## src/rtl/cpu_ctrl_pkg.sv

```systemverilog
// Shared encodings for the core run controller: FSM states, host commands
// and halt causes.
package cpu_ctrl_pkg;

    typedef enum logic [2:0] {
        ST_IDLE  = 3'd0,
        ST_LOAD  = 3'd1,
        ST_PAUSE = 3'd2,
        ST_RUN   = 3'd3,
        ST_STEP  = 3'd4,
        ST_DONE  = 3'd5
    } run_state_t;

    localparam logic [1:0] CMD_RELOAD = 2'b00;
    localparam logic [1:0] CMD_RUN    = 2'b01;
    localparam logic [1:0] CMD_STEP   = 2'b10;
    localparam logic [1:0] CMD_HALT   = 2'b11;

    localparam logic [1:0] CAUSE_NONE   = 2'b00;
    localparam logic [1:0] CAUSE_SELF   = 2'b01;
    localparam logic [1:0] CAUSE_BUDGET = 2'b10;
    localparam logic [1:0] CAUSE_HOST   = 2'b11;

endpackage

```

## src/rtl/run_budget_counter.sv

```systemverilog
// Saturating count of PC-enabled cycles. Raises hit on the cycle whose
// increment would make the count equal a nonzero budget.
module run_budget_counter #(
    parameter int CW = 16
) (
    input  logic          clk,
    input  logic          reset,
    input  logic          clr,
    input  logic          en,
    input  logic [CW-1:0] max,
    output logic [CW-1:0] count,
    output logic          hit
);

    logic [CW:0] count_inc;

    // Stick at all-ones rather than wrapping back to zero.
    function automatic logic [CW-1:0] sat_inc(input logic [CW-1:0] v);
        return (&v) ? v : v + CW'(1);
    endfunction

    // Extra bit keeps an all-ones count from aliasing onto a small budget.
    assign count_inc = {1'b0, count} + (CW+1)'(1);
    assign hit       = (max != '0) && (count_inc == {1'b0, max});

    // Clear has priority so re-entering IDLE always starts from zero.
    always_ff @(posedge clk or negedge reset) begin
        if (!reset)
            count <= '0;
        else if (clr)
            count <= '0;
        else if (en)
            count <= sat_inc(count);
    end

endmodule

```

## src/rtl/cpu_run_ctrl.sv

```systemverilog
// Run controller for the single-cycle core: streams a program into the
// instruction memory, holds the core in reset while loading, gates the PC
// enable and stops the core on host HALT, a jump-to-self or an exhausted budget.
module cpu_run_ctrl
    import cpu_ctrl_pkg::*;
#(
    parameter int NWORDS = 32,
    parameter int AW     = 5,
    parameter int CW     = 16
) (
    input  logic          clk,
    input  logic          reset,
    input  logic          ld_valid,
    input  logic [31:0]   ld_data,
    input  logic          ld_last,
    output logic          ld_ready,
    input  logic          cmd_valid,
    input  logic [1:0]    cmd,
    output logic          cmd_ready,
    input  logic [CW-1:0] max_cycles,
    input  logic [31:0]   pc,
    input  logic [31:0]   next_pc,
    output logic          imem_we,
    output logic [AW-1:0] imem_waddr,
    output logic [31:0]   imem_wdata,
    output logic          core_rst,
    output logic          pc_en,
    output logic [2:0]    state,
    output logic [CW-1:0] cycle_count,
    output logic          halted,
    output logic [1:0]    halt_cause
);

    localparam logic [AW-1:0] LAST_ADDR = AW'(NWORDS - 1);

    run_state_t    state_q, state_d;
    logic [AW-1:0] wr_ptr;
    logic [1:0]    cause_d;
    logic          ld_acc, cmd_acc, selfloop, budget_hit, enter_idle;

    // Moore outputs; reset low forces the core into reset and freezes the PC
    // without waiting for the state register.
    assign ld_ready  = (state_q == ST_IDLE) || (state_q == ST_LOAD);
    assign cmd_ready = (state_q == ST_PAUSE) || (state_q == ST_RUN) || (state_q == ST_DONE);
    assign core_rst  = !reset || (state_q == ST_IDLE) || (state_q == ST_LOAD);
    assign pc_en     = reset && ((state_q == ST_RUN) || (state_q == ST_STEP));
    assign halted    = (state_q == ST_DONE);
    assign state     = state_q;

    assign ld_acc     = ld_valid && ld_ready;
    assign cmd_acc    = cmd_valid && cmd_ready;
    assign selfloop   = (next_pc == pc);
    assign enter_idle = (state_d == ST_IDLE) && (state_q != ST_IDLE);

    // The write lands at the same edge that accepts the word.
    assign imem_we    = ld_acc;
    assign imem_waddr = wr_ptr;
    assign imem_wdata = ld_data;

    run_budget_counter #(.CW(CW)) u_budget (
        .clk   (clk),
        .reset (reset),
        .clr   (enter_idle),
        .en    (pc_en),
        .max   (max_cycles),
        .count (cycle_count),
        .hit   (budget_hit)
    );

    // Next state and halt cause; automatic halts outrank host commands.
    always_comb begin
        state_d = state_q;
        cause_d = halt_cause;
        case (state_q)
            ST_IDLE, ST_LOAD: begin
                if (ld_acc)
                    state_d = (ld_last || (wr_ptr == LAST_ADDR)) ? ST_PAUSE : ST_LOAD;
            end
            ST_PAUSE: begin
                if (cmd_acc) begin
                    case (cmd)
                        CMD_RUN:  state_d = ST_RUN;
                        CMD_STEP: state_d = ST_STEP;
                        CMD_HALT: begin
                            state_d = ST_DONE;
                            cause_d = CAUSE_HOST;
                        end
                        default:  state_d = ST_IDLE;
                    endcase
                end
            end
            ST_RUN, ST_STEP: begin
                if (selfloop) begin
                    state_d = ST_DONE;
                    cause_d = CAUSE_SELF;
                end else if (budget_hit) begin
                    state_d = ST_DONE;
                    cause_d = CAUSE_BUDGET;
                end else if (state_q == ST_STEP) begin
                    state_d = ST_PAUSE;
                end else if (cmd_acc && (cmd == CMD_HALT)) begin
                    state_d = ST_PAUSE;
                end else if (cmd_acc && (cmd == CMD_RELOAD)) begin
                    state_d = ST_IDLE;
                end
            end
            ST_DONE: begin
                if (cmd_acc && (cmd == CMD_RELOAD))
                    state_d = ST_IDLE;
            end
            default: state_d = ST_IDLE;
        endcase
        if (enter_idle)
            cause_d = CAUSE_NONE;
    end

    // State, halt cause and load pointer; the pointer holds at the last word.
    always_ff @(posedge clk or negedge reset) begin
        if (!reset) begin
            state_q    <= ST_IDLE;
            halt_cause <= CAUSE_NONE;
            wr_ptr     <= '0;
        end else begin
            state_q    <= state_d;
            halt_cause <= cause_d;
            if (enter_idle)
                wr_ptr <= '0;
            else if (ld_acc && (wr_ptr != LAST_ADDR))
                wr_ptr <= wr_ptr + AW'(1);
        end
    end

endmodule

```

## config.mk

```make
export PLATFORM = ihp-sg13g2
export DESIGN_NAME = cpu_run_ctrl
export DESIGN_NICKNAME = d
export VERILOG_FILES = /design/src/rtl/cpu_ctrl_pkg.sv /design/src/rtl/run_budget_counter.sv /design/src/rtl/cpu_run_ctrl.sv
export SDC_FILE = /design/constraint.sdc
export NUM_CORES = 1
export LEC_CHECK = 0
export ABC_AREA = 0
export BUFFER_PORTS_ARGS = -buffer_cell sg13g2_buf_2
export CELL_PAD_IN_SITES_DETAIL_PLACEMENT = 0
export CELL_PAD_IN_SITES_GLOBAL_PLACEMENT = 1
export CORE_MARGIN = 25
export CORE_UTILIZATION = 34
export CTS_CLUSTER_DIAMETER = 200
export DETAILED_ROUTE_END_ITERATION = 7
export PLACE_DENSITY = 0.95
export SETUP_SLACK_MARGIN = 0.3
export SYNTH_ARGS = -nofsm -noshare
export SYNTH_HDL_FRONTEND = slang
export SYNTH_SLANG_ARGS = --single-unit
```

## constraint.sdc

```tcl
create_clock -name clk -period 4 [get_ports clk]
set_clock_uncertainty 0.15 [all_clocks]
set_input_delay 0.6 -clock clk [delete_from_list [all_inputs] [get_ports clk]]
set_output_delay 0.6 -clock clk [all_outputs]
set_load 0.1 [all_outputs]
```

==> results of run 1 <==
==> logic make-up (layout without fill, tap and decap cells) <==
kind of cell,Yosys count,count (layout),share of synthesized area
simple gates,141,141,0.312
compound gates,38,38,0.0898
flops,26,26,0.291
xor+xnor,57,57,0.189
mux,7,7,0.0290
buf+inv,47,147,0.0902
==> critical path: stages, from the launching register on <==
cell and delay [ns]:
dfrbpq_1 0.22, buf_1 0.14, nand4_1 0.19, nor4_2 0.27, mux2_1 0.21, a22oi_1 0.08, and4_2 0.22, or4_1 0.11
a21oi_2 0.14, buf_1 0.21, nor2_1 0.09
==> per-stage QoR <==
| stage | instance area, sq um | instances | util | power, mW | worst slack, ns |
|---|---|---|---|---|---|
| final | 5280 | 416 | 0.427 | 1.05 | 1.83 |
| after global routing | 5280 | 416 | 0.427 | 1.10 | 1.64 |
| after CTS | 5280 | 416 | 0.427 | 1.06 | 1.82 |
| after detailed placement | 5200 | 409 | 0.421 | 0.960 | 1.69 |
| after global placement | 5200 | 409 | 0.421 | 0.951 | 1.75 |
| after floorplan | 4380 | 316 | - | 0.909 | 1.41 |
==> sequential cells by signal, summed over array words and instances (netlist names) <==
signal / count
u_budget.count: 16
halt_cause: 2
imem_waddr: 5
state: 3
==> power breakdown <==
| group | total (mW) | switching (mW) | internal (mW) |
|---|---|---|---|
| clock network | 0.101 | 0.0527 | 0.0477 |
| logic | 0.513 | 0.373 | 0.140 |
| registers | 0.439 | 0.0270 | 0.412 |
==> placed cells by master (no fill, tap or decap), types with 8 or more instances in the layout <==
master and n:
buf_1 12, buf_2 118, dfrbpq_1 26, inv_1 12, nand2_1 25, nand3_1 8, nand3b_1 8, nand4_1 10
nor2_1 23, nor2_2 10, nor4_1 8, o21ai_1 17, xnor2_1 10, xor2_1 47
==> synthesized netlist by cell type, drive strengths merged, types with 6 or more instances <==
master / n
buf: 37
xnor2: 10
nand4: 10
nor2b: 7
and2: 8
nand3b: 8
nand2b: 8
xor2: 47
nand2: 25
dfrbpq: 26
inv: 10
nor4: 9
nor2: 33
nand3: 8
and4: 6
o21ai: 17
a21oi: 8
mux2: 7
==> worst max path at each step <==
stage	cells past startpoint	slack, ns	endpoint
finish	10	1.83	u_budget.count[15]
global route	10	1.64	u_budget.count[15]
CTS	10	1.82	u_budget.count[15]
detailed placement	10	1.69	u_budget.count[15]
global placement	10	1.75	u_budget.count[8]
floorplan	6	1.41	imem_waddr[3]
==> layout make-up <==
type,count,share of cell area
inverter,10,0.0103
timing repair buffer,130,0.219
clock buffer,5,0.0137
multi-input combinational,243,0.514
sequential,26,0.241
clock inverter,2,0.00206
==> layer usage <==
layer   vias up  wire (um)  GRT usage
Metal4        0        207    0.00291
Metal1     1272          -          -
Metal5        -          0          0
Metal2     1021       5410      0.129
Metal3       43       6250      0.109
==> summary by stage, run 1 <==
Job
The tool flagged a number of max-cap violations equal to 0.

Place
The count of buffers inserted at the top-level ports is 118. At the end of routability-driven placement, the weighted congestion stood at 0.607. The estimated wirelength of the detail-placed design is 10.6 mm.

Clock network
The number of instances resized during post-cts repair is 0. After clock tree synthesis, the clock-pin slew on the worst setup and hold paths is 0.05 ns. The clock tree root buffer cell is buf_4. The number of clock buffers added by TritonCTS is 5. The maximum clock path buffer count is 2. The CTS tree is done. Buffers inserted to repair hold after CTS numbered 0. Post-CTS timing repair inserted 0 buffers for setup. The clock drives 26 sinks. The later pin in the worst-skew pair is clocked with a latency of 0.19 ns. The H-tree generated during clock tree synthesis spans 2 levels.

Detailed routing
The post-route DRC violation count is 0. The number of vias per cell is 5.62. For this block, the routed nets add up to 11.9 mm of wire. Before antenna repair, the detailed router went through 4 iterations. The first routing iteration left 146 violations. The detail-routed net length per standard cell is 28.5 um. Once detail routing completed, the nets flagged for antenna violations numbered 0. The routed layout has 2336 vias.

Power
Across the VDD grid, the largest voltage drop is 0.00156 V. The power density over the cells is 199 mW/mm^2. The analysis attributes to cell leakage a power of 466 nW.

GRT
The maximum number of pins on one net before global-route repair is 9. Summed over all layers, the global routing overflow is 0. The via count of the first global-routing pass was 2487. The combined global-route utilization of all metal layers is 0.0596.

The first global-routing pass estimated 17.5 mm of wire. The number of antenna violations at the first check in global routing was 0.

Floorplan
The starting density of the core is 0.355. The total core area is 0.0124 sq mm. Row generation in the floorplan step produced 29 rows.

The floorplan step defined a die boundary enclosing 0.0267 sq mm. In this run the count of I/O pins placed on the die edge is 183. The width of the die is 164 um. Across the placement rows, the number of tap cells is 0.

The die is 164 um tall.

Synthesis
The combined area of all synthesized cells is 0.00438 sq mm. The sequential area share after synthesis is 0.291. After synthesis, the cell types taking the most area are dfrbpq_1 29%, xor2_1 16%, buf_1 5.3%. The warning count from the yosys run is 1.

The area share of the largest cell type after synthesis is 0.291. The most used flip-flop cell after synthesis is dfrbpq_1. The average instance in the mapped netlist occupies 13.9 sq um. The number of distinct library cell variants in the gate-level netlist after synthesis is 35. The post-synthesis cell type with the largest combined area is dfrbpq_1.

Synthesis produced 316 cells. The synthesized design contains 26 register bits. The net count of the mapped netlist is 435.

STA
Subtracting the final worst setup slack from the clock period gives 2.17 ns. The share of the clock period used by the worst path is 0.541. At the pin with the least slew margin, the transition time is 0.420 ns.

The final setup TNS is 0 ns. The worst slack on hold paths is 0.157 ns. Setup repair after global routing left no endpoint under its margin. The final hold violation count is 0. The final number of max-transition violations came to 0. The setup violation total in the final timing report is 0. The worst pin sits at a relative slew slack of 0.832.

The max-fanout violation count is 0. The maximum clock frequency is 462 MHz.

Setup path
The worst register-to-register path has a setup slack of 1.83 ns. Measured in cells, the most critical reg-to-reg path has a length of 10. The category of the worst setup path capture point is a register. By startpoint and endpoint, the worst setup path is classified as register to register.

The destination of the worst register-to-register timing path is u_budget.count[15]. The launching element type of the critical path is a register. The worst path arrival time is 2.09 ns.

The worst setup path startpoint is u_budget.count[0]. The peak fanout along the critical path is 8. STA puts the critical path data required time at 3.92 ns. The startpoint identified for the worst register-to-register timing path is u_budget.count[0].

Hold path
The worst hold path passes through 2 cells. The min-delay analysis places its worst path in the category register to register. The worst hold path endpoint is halt_cause[0]. The start point of the worst hold path is halt_cause[0].

Finish
0 antenna diodes ended up in the layout. In the final layout, flip-flops and latches occupy 0.00127 sq mm. The number of fillers in the final layout is 795. In the final layout, the multi-input gates occupy 0.00271 sq mm. Compared with the post-synthesis result, the final layout area differs by 20.5%. The net count of the finished layout is 535.

Of the cells placed in the final design, the portion with a size suffix greater than 1 is 0.334.

Outcome
The flow ran to the end, and the final reports show no timing, DRC or antenna violations.
Power figures use the tool's default switching activity.
==> run 2: changes to the inputs <==
--- a/config.mk
+++ b/config.mk
@@ -5,15 +5,15 @@
 export SDC_FILE = /design/constraint.sdc
 export NUM_CORES = 1
 export LEC_CHECK = 0
-export ABC_AREA = 0
+export ABC_AREA = 1
 export BUFFER_PORTS_ARGS = -buffer_cell sg13g2_buf_2
 export CELL_PAD_IN_SITES_DETAIL_PLACEMENT = 0
 export CELL_PAD_IN_SITES_GLOBAL_PLACEMENT = 1
 export CORE_MARGIN = 25
-export CORE_UTILIZATION = 34
+export CORE_UTILIZATION = 30
 export CTS_CLUSTER_DIAMETER = 200
 export DETAILED_ROUTE_END_ITERATION = 7
-export PLACE_DENSITY = 0.95
+export PLACE_DENSITY = 0.92
 export SETUP_SLACK_MARGIN = 0.3
 export SYNTH_ARGS = -nofsm -noshare
 export SYNTH_HDL_FRONTEND = slang
==> constraint.sdc (replaced) <==
create_clock -name clk -period 2.2 [get_ports clk]
set_clock_uncertainty 0.15 [all_clocks]
set_input_delay 0.33 -clock clk [delete_from_list [all_inputs] [get_ports clk]]
set_output_delay 0.33 -clock clk [all_outputs]
set_load 0.1 [all_outputs]
==> run 2 against run 1 <==
Compared with the run above:
- the run now ends with negative setup slack unresolved
- die area is 5.2% higher
- first-iteration DRC count is 19% higher
- highest routed layer unchanged
- maximum frequency is 2.3% lower
- utilization is 1.1 points lower
- critical path depth is 10 higher
==> summary by stage, run 2 <==
Outcome
The run finished, with violations left. The final reports fail on negative setup slack.

STA
Derived from the worst setup path, the maximum achievable clock frequency is 451 MHz. Setup repair after global routing could not meet its margin everywhere. After routing, the total negative slack on setup checks comes to -0.0605 ns. The share of the clock period used by the worst path is 1.01.

The final number of max-transition violations is 0. The post-route worst setup slack is -0.0175 ns. The max-fanout violation count was 0. The final hold violation count was 0. The setup violation total in the final timing report is 13. The worst slack on hold paths is 0.156 ns. The worst-margin pin slew is 0.233 ns. The smallest clock period supported by the final layout is computed as 2.22 ns. Measured against its own limit, the worst slew margin works out to 0.907.

Power
Total power for the finished layout comes to 2.30 mW. Of the total power, combinational logic draws 0.567. The switching power as a share of total power is 0.441. The share of power burned in registers is 0.349. The analysis attributes to net switching a power of 1.01 mW.

The leakage power figure is 514 nW. The internal portion of the total power is 1.28 mW. The largest vdd supply drop is 0.00976 V.

Dividing total power by cell area gives a power density of 416 mW/mm^2. Of the total power, the clock network draws 0.084.

Floorplan
The die covers 0.0281 sq mm. The initial utilization of the core area, before any placement, comes to 0.313. In this run the horizontal extent of the chip is 168 um. Pin placement for this block handled 183 I/O pins. The die is 168 um tall. The design received a total of 0 well taps at floorplan. The total area inside the core boundary comes to 0.0133 sq mm. The floorplan row count is 30.

Detailed routing
The Metal4 routed wirelength is 283 um. Dividing the detail-routed wire length by the instance count gives 24.4 um. After detailed routing, the number of vias per cell comes to 5.29. The wire length on Metal3 is 5.97 mm. In this run, the number of DRC markers left after iteration 0 of detailed routing was 174. In the final routing, the length of wire on Metal2 measures 5.31 mm. The final route contains 2501 vias.

The post-route antenna net violation count is 0. The count of TritonRoute iterations in the first routing pass is 4. Summed over all layers, the routed wires come to 11.6 mm. After detailed routing, the number of remaining DRC violations is 0.

Clock network
The clock passes through at most 2 buffers. The number of hold buffers added after CTS was 0. The clock tree root buffer cell is buf_4.

The CTS tree is done. The H-tree generated during clock tree synthesis spans 2 levels. Clock tree synthesis inserted a total of 5 buffers. At the later pin of the worst-skew pair, clock insertion delay measures 0.20 ns.

Clock-pin slew was measured on the worst setup and hold paths at 0.05 ns. The clock net in this run drives a total of 26 sinks.

Synthesis
The cell count after synthesis came out at 341. After synthesis, the netlist uses 25 different library cells. The most used standard cell by instance count after synthesis is nand2_1. The cell area that synthesis handed to floorplanning was 0.00416 sq mm. The share of the Yosys chip area taken by registers is 0.306. The net count of the mapped netlist is 460. By area the synthesized netlist is led by dfrbpq_1 31%, xnor2_1 14%, nand2_1 8.4%. Counting instances in the post-synthesis netlist gives the leading cell types as 48 x nand2_1, 45 x inv_1, 39 x xnor2_1, 34 x buf_1, 34 x nor2_1. Dividing the synthesized area by the synthesized cell count gives 12.2 sq um.

The warning count from the yosys run is 1. dfrbpq_1 takes more of the synthesized area than any other cell. For this run, the leading register cell type out of synthesis is dfrbpq_1.

The share of synthesized area in the top cell type comes to 0.306. Synthesis inferred 26 register bits.

Finish
Relative to the synthesized area, the layout overhead comes to 32.8%. The number of antenna repair diodes is 0. In the layout the commonest cells are 124 x buf_2, 45 x inv_1, 39 x nand2_1, 39 x xnor2_1, 34 x buf_1. The share of cells above drive strength 1 is 0.400. The flip-flop count of the largest register, all copies and words added is 16. The register ranked first by flip-flop count is u_budget.count. Once layout is complete, the utilization of the core stands at 0.416. In the final design database the tool counted 591 nets. The number of non-filler instances in the completed layout is 473. Leaving out fill and tap cells, the most frequent cell in the layout is buf_2.

Setup path
STA puts the critical path data required time at 2.13 ns. For this run, the slowest stage of the critical path takes 0.19 ns. The launching element type of the critical path is a register. The peak fanout along the critical path is 7. The slowest cell on the critical path is dfrbpq_2. The category of the worst setup path capture point is a register. The signal on the critical path passes through inv_1, nor3_2, nand4_1, nor3_2, nand3_1, buf_2, nor2_2, nand3_1, nand2_1, nand2_2, xnor2_1, nor2_2, nand2_2, nand2_2, nand3_1, nor2_2, nand2_2, inv_4, buf_1, nor3_2. By instance count, the cell type seen most on the critical path is nand2_2. For the worst setup path, the data arrival time is 2.15 ns. The setup path with the least slack is of type register to register.

GRT
The number of antenna violations at the first check in global routing came to 0. The via count of the first global-routing pass is 2555. Entering global routing, the biggest net connects 9 pins.

For this run the aggregate overflow at the end of global routing stands at 0. The first global-routing pass estimated 17.1 mm of wire. In the global route stage, overall resource usage came out at 0.0533.

Hold path
The path class of the tightest hold or removal check is register to register.

Place
The congestion estimate from routability-driven global placement came to 0.620. The number of placed instances, taps included, is 446. The count of buffers inserted at the top-level ports is 118. Once detailed placement completed, the half-perimeter wirelength came to 9.89 mm.

Job
The total of max-cap violations is 0.
## run 2: cell type report
cell class	instances	area, sq um
fill	853	7760
multi-input combinational	234	2430
timing repair buffer	159	1460
sequential	26	1280
inverter	46	259
clock buffer	6	79.8
clock inverter	2	10.9
## run 2: cell families (layout without fill, tap and decap cells)
logic type,count (synthesis),count (layout),share of synthesized area
AOI/OAI and AO/OA,40,40,0.0946
buffers and inverters,81,213,0.132
and+or+nand+nor,150,150,0.314
xor gates and xnor gates,44,44,0.154
DFF,26,26,0.306
## run 2: power by group through the flow
stage	Clock (mW)	Sequential [mW]	Combinational, mW
floorplan	0	1.05	0.710
global placement	0	0.813	1.12
detailed placement	0	0.815	1.13
CTS	0.195	0.804	1.24
global route	0.213	0.812	1.39
finish	0.194	0.802	1.30
## run 2: stage by stage
stage / cell area (sq um) / setup WS [ns]
6_report: 5520 / -0.0175
5_1_grt: 5520 / -0.183
4_1_cts: 5410 / 0.00592
3_5_place_dp: 5150 / -0.102
3_3_place_gp: 5150 / -0.0261
2_1_floorplan: 4180 / -0.272
## run 2: worst paths after layout
check | start | to | slack (ns) | cells past startpoint
max | u_budget.count[2] | imem_waddr[1] | -0.02 | 20
min | halt_cause[1] | halt_cause[1] | 0.16 | 2
max reg2reg | u_budget.count[2] | imem_waddr[1] | -0.02 | 20
min reg2reg | halt_cause[1] | halt_cause[1] | 0.16 | 2
max in group asynchronous | reset | imem_waddr[3] | 1.23 | 3
min in group asynchronous | reset | u_budget.count[2] | 0.38 | 2
## run 2: critical path, delay by kind of cell (launching register included)
| family | cells | cell delay [ns] |
|---|---|---|
| AND/OR/NAND/NOR | 15 | 1.34 |
| flip-flops | 1 | 0.19 |
| buffers and inverters | 4 | 0.33 |
| XOR/XNOR | 1 | 0.10 |
## run 2: what timing repair did
item	in CTS	in global routing
setup endpoints to repair	27	26
resized for setup	14	13
pin swaps	7	6
setup buffers	13	6
hold endpoints to repair	0	0
## run 2: layer usage
metal / up-vias / global-route usage / part of all wire
Metal4: 0 / 0.000792 / 0.024
Metal3: 57 / 0.0977 / 0.52
Metal1: 1342 / - / -
Metal2: 1102 / 0.116 / 0.46
Metal5: - / 0 / 0
==> run 3: changes to the inputs <==
--- a/config.mk
+++ b/config.mk
@@ -9,6 +9,7 @@
 export BUFFER_PORTS_ARGS = -buffer_cell sg13g2_buf_2
 export CELL_PAD_IN_SITES_DETAIL_PLACEMENT = 0
 export CELL_PAD_IN_SITES_GLOBAL_PLACEMENT = 1
+export CORE_ASPECT_RATIO = 1.25
 export CORE_MARGIN = 25
 export CORE_UTILIZATION = 30
 export CTS_CLUSTER_DIAMETER = 200
==> run 3 against run 2 <==
Compared with the run above:
- the flow still finishes with violations (negative setup slack)
- total power is 4.3% higher
- flip-flop and latch count stayed put
- register-to-register slack worse by 0.15 ns
- first-iteration DRC count is 26% lower
- hold slack worse by 0.0042 ns
- utilization is 1.9 points higher
- critical path type unchanged
- largest cell class unchanged
==> summary by stage, run 3 (same netlist as run 2, synthesis figures left out) <==
Setup path
The critical path depth in cells is 27. The worst register-to-register path ends at u_budget.count[3]. The kind of cell with the highest combined delay along the critical path is buffers and inverters. The count of buffer and inverter cells on the critical path is 22. The cell depth of the worst flop-to-flop path is 27.

The category of the worst setup path capture point is a register. STA classifies the critical path startpoint as a register. The reg2reg setup slack is -0.17 ns. The required time at the worst-slack endpoint is 2.14 ns. The slowest cell on the critical path is dfrbpq_2.

The critical path is of the register to register type. The largest stage delay on the critical path is 0.19 ns. At the worst endpoint, the arrival time is 2.31 ns. Counting stages on the worst path, the most repeated cell is buf_1. The peak fanout along the critical path is 3. The critical register-to-register path startpoint is u_budget.count[2].

Floorplan
The die is 182 um tall. The number of well taps is 0. The floorplan row count is 34. The width of the die is 155 um. 183 I/O pins were placed. The total die area is 0.0282 sq mm. After floorplanning, the core was sized to cover 0.0134 sq mm. The starting density of the core is 0.309.

Power
The largest vdd supply drop is 0.00485 V. Summed over all cells, the static leakage comes to 504 nW. For this design the ratio of total power to cell area is 410 mW/mm^2.

GRT
The number of antenna violations at the first check in global routing was 0. Entering global routing, the biggest net connects 9 pins. Across every metal layer, demand over resource in global routing totals 0.0579.

The via count of the first global-routing pass is 2643. The total global routing overflow is 0. The first global-routing pass estimated 18.1 mm of wire.

Clock network
The number of clock buffers added by TritonCTS is 5. The cell sitting at the root of the clock tree is a buf_4. The clock insertion delay at the later pin of the skew report is 0.20 ns. In this run the number of H-tree levels came out at 2. For this design, the CTS-stage hold fixing added 0 buffers.

The number of sinks on the clock net is 26. The maximum clock path buffer count is 2. The clock transition at the registers of the reported paths is 0.05 ns. The CTS tree is done.

Finish
The top cell types in the final layout, fill and taps aside, are 126 x buf_2, 58 x buf_1, 46 x inv_1, 39 x nand2_1, 39 x xnor2_1. More flip-flops sit in one register than any other, and that register is u_budget.count. The share of cells above drive strength 1 is 0.395. The register with the most flip-flops in the layout has 16 of them. The number of antenna repair diodes is 0. The area growth from synthesis to layout is 40.7%. At the end of the flow, the number of nets in the layout was 623. For this run, the share of the core covered by cells in the final layout is 0.435. The commonest non-fill, non-tap cell in the layout is buf_2.

STA
At the pin with the least slew margin, the transition time is 0.234 ns. Based on the critical path, the design can be clocked at up to 422 MHz. The max-fanout violation count was 0. Setup repair after global routing could not meet its margin everywhere. The post-route worst setup slack is -0.172 ns. Dividing the final minimum period by the clock period gives 1.08. The setup violation total in the final timing report is 23.

Across all hold checks on the routed design, the worst slack comes to 0.152 ns. Measured against its own limit, the worst slew margin works out to 0.907. The shortest period the worst path allows is 2.37 ns. The final hold violation count is 0. The final number of max-transition violations is 0.

Hold path
For hold timing, the worst endpoint is halt_cause[1]. The min-delay analysis places its worst path in the category register to register. The start point of the worst hold path is halt_cause[1].

The hold-critical path depth is 2.

Detailed routing
After detailed routing, the total wire length is 12.5 mm. For this run, design rule violations remaining after detail routing come to 0. The via count of the routed design is 2624. The number of vias per cell is 5.21. After detailed routing, the average wire length per cell comes to 24.8 um.

The number of violations reported at the end of detailed-routing iteration 0 is 129. The post-route antenna net violation count is 0. The first detailed-routing pass took 4 iterations.

Place
The estimated wirelength of the detail-placed design is 10.2 mm. At the end of routability-driven placement, the weighted congestion stood at 0.630. The count of buffers inserted at the top-level ports is 118.

Outcome
The flow ran to the end, but the final reports show violations. The checks that failed: negative setup slack.

Job
Max-cap violations in this run came to 0.
[run 3: worst max path at each step]
stage,start,to,slack (ns)
after global placement,u_budget.count[0],u_budget.count[0],-0.03
after detailed placement,u_budget.count[0],u_budget.count[0],-0.1
after CTS,u_budget.count[1],u_budget.count[0],-0.01
after global routing,u_budget.count[2],u_budget.count[3],-0.34
final,u_budget.count[2],u_budget.count[3],-0.17
after floorplan,u_budget.count[1],u_budget.count[15],-0.27
[run 3: per-layer routing]
layer   vias to the layer above  routed length, um  GRT usage
Metal4                        0                364    0.00191
Metal2                     1150               5800      0.130
Metal5                        -                  0          0
Metal3                       69               6340      0.103
Metal1                     1405                  -          -
[run 3: layout make-up]
class                   count  area [sq um]
flip-flops and latches     26          1280
repair buffers            191          1770
clock buffers               5          72.6
inverters                  46           258
clock inverters             2          10.9
fillers                   870          7590
multi-input cells         234          2460
[run 3: power breakdown]
part	total (mW)	switching (mW)	internal (mW)
Combinational	1.40	0.894	0.508
Sequential	0.808	0.0554	0.753
Clock	0.188	0.101	0.0868
[run 3: tightest hold or removal path: stages, from the launching register on]
cell	delay (ns)
dfrbpq_1	0.20
nand2_2	0.04
nand2_1	0.04
[run 3: per-stage QoR]
step                      instance area [sq um]  worst slack, ns  instances  power (mW)  setup TNS (ns)
after floorplan                            4180           -0.272        341        1.76           -5.16
after global placement                     5140          -0.0263        444        1.94          -0.323
after detailed placement                   5140          -0.0986        444        1.96           -1.62
after CTS                                  5600          -0.0107        494        2.21         -0.0519
after global routing                       5860           -0.335        504        2.52           -6.76
final                                      5860           -0.172        504        2.40           -2.87
[run 3: what timing repair did]
item	CTS	global route
endpoints found under the hold margin	0	0
setup buffers	43	10
pin swaps	11	16
setup endpoints to repair	26	26
gates resized for setup	13	30
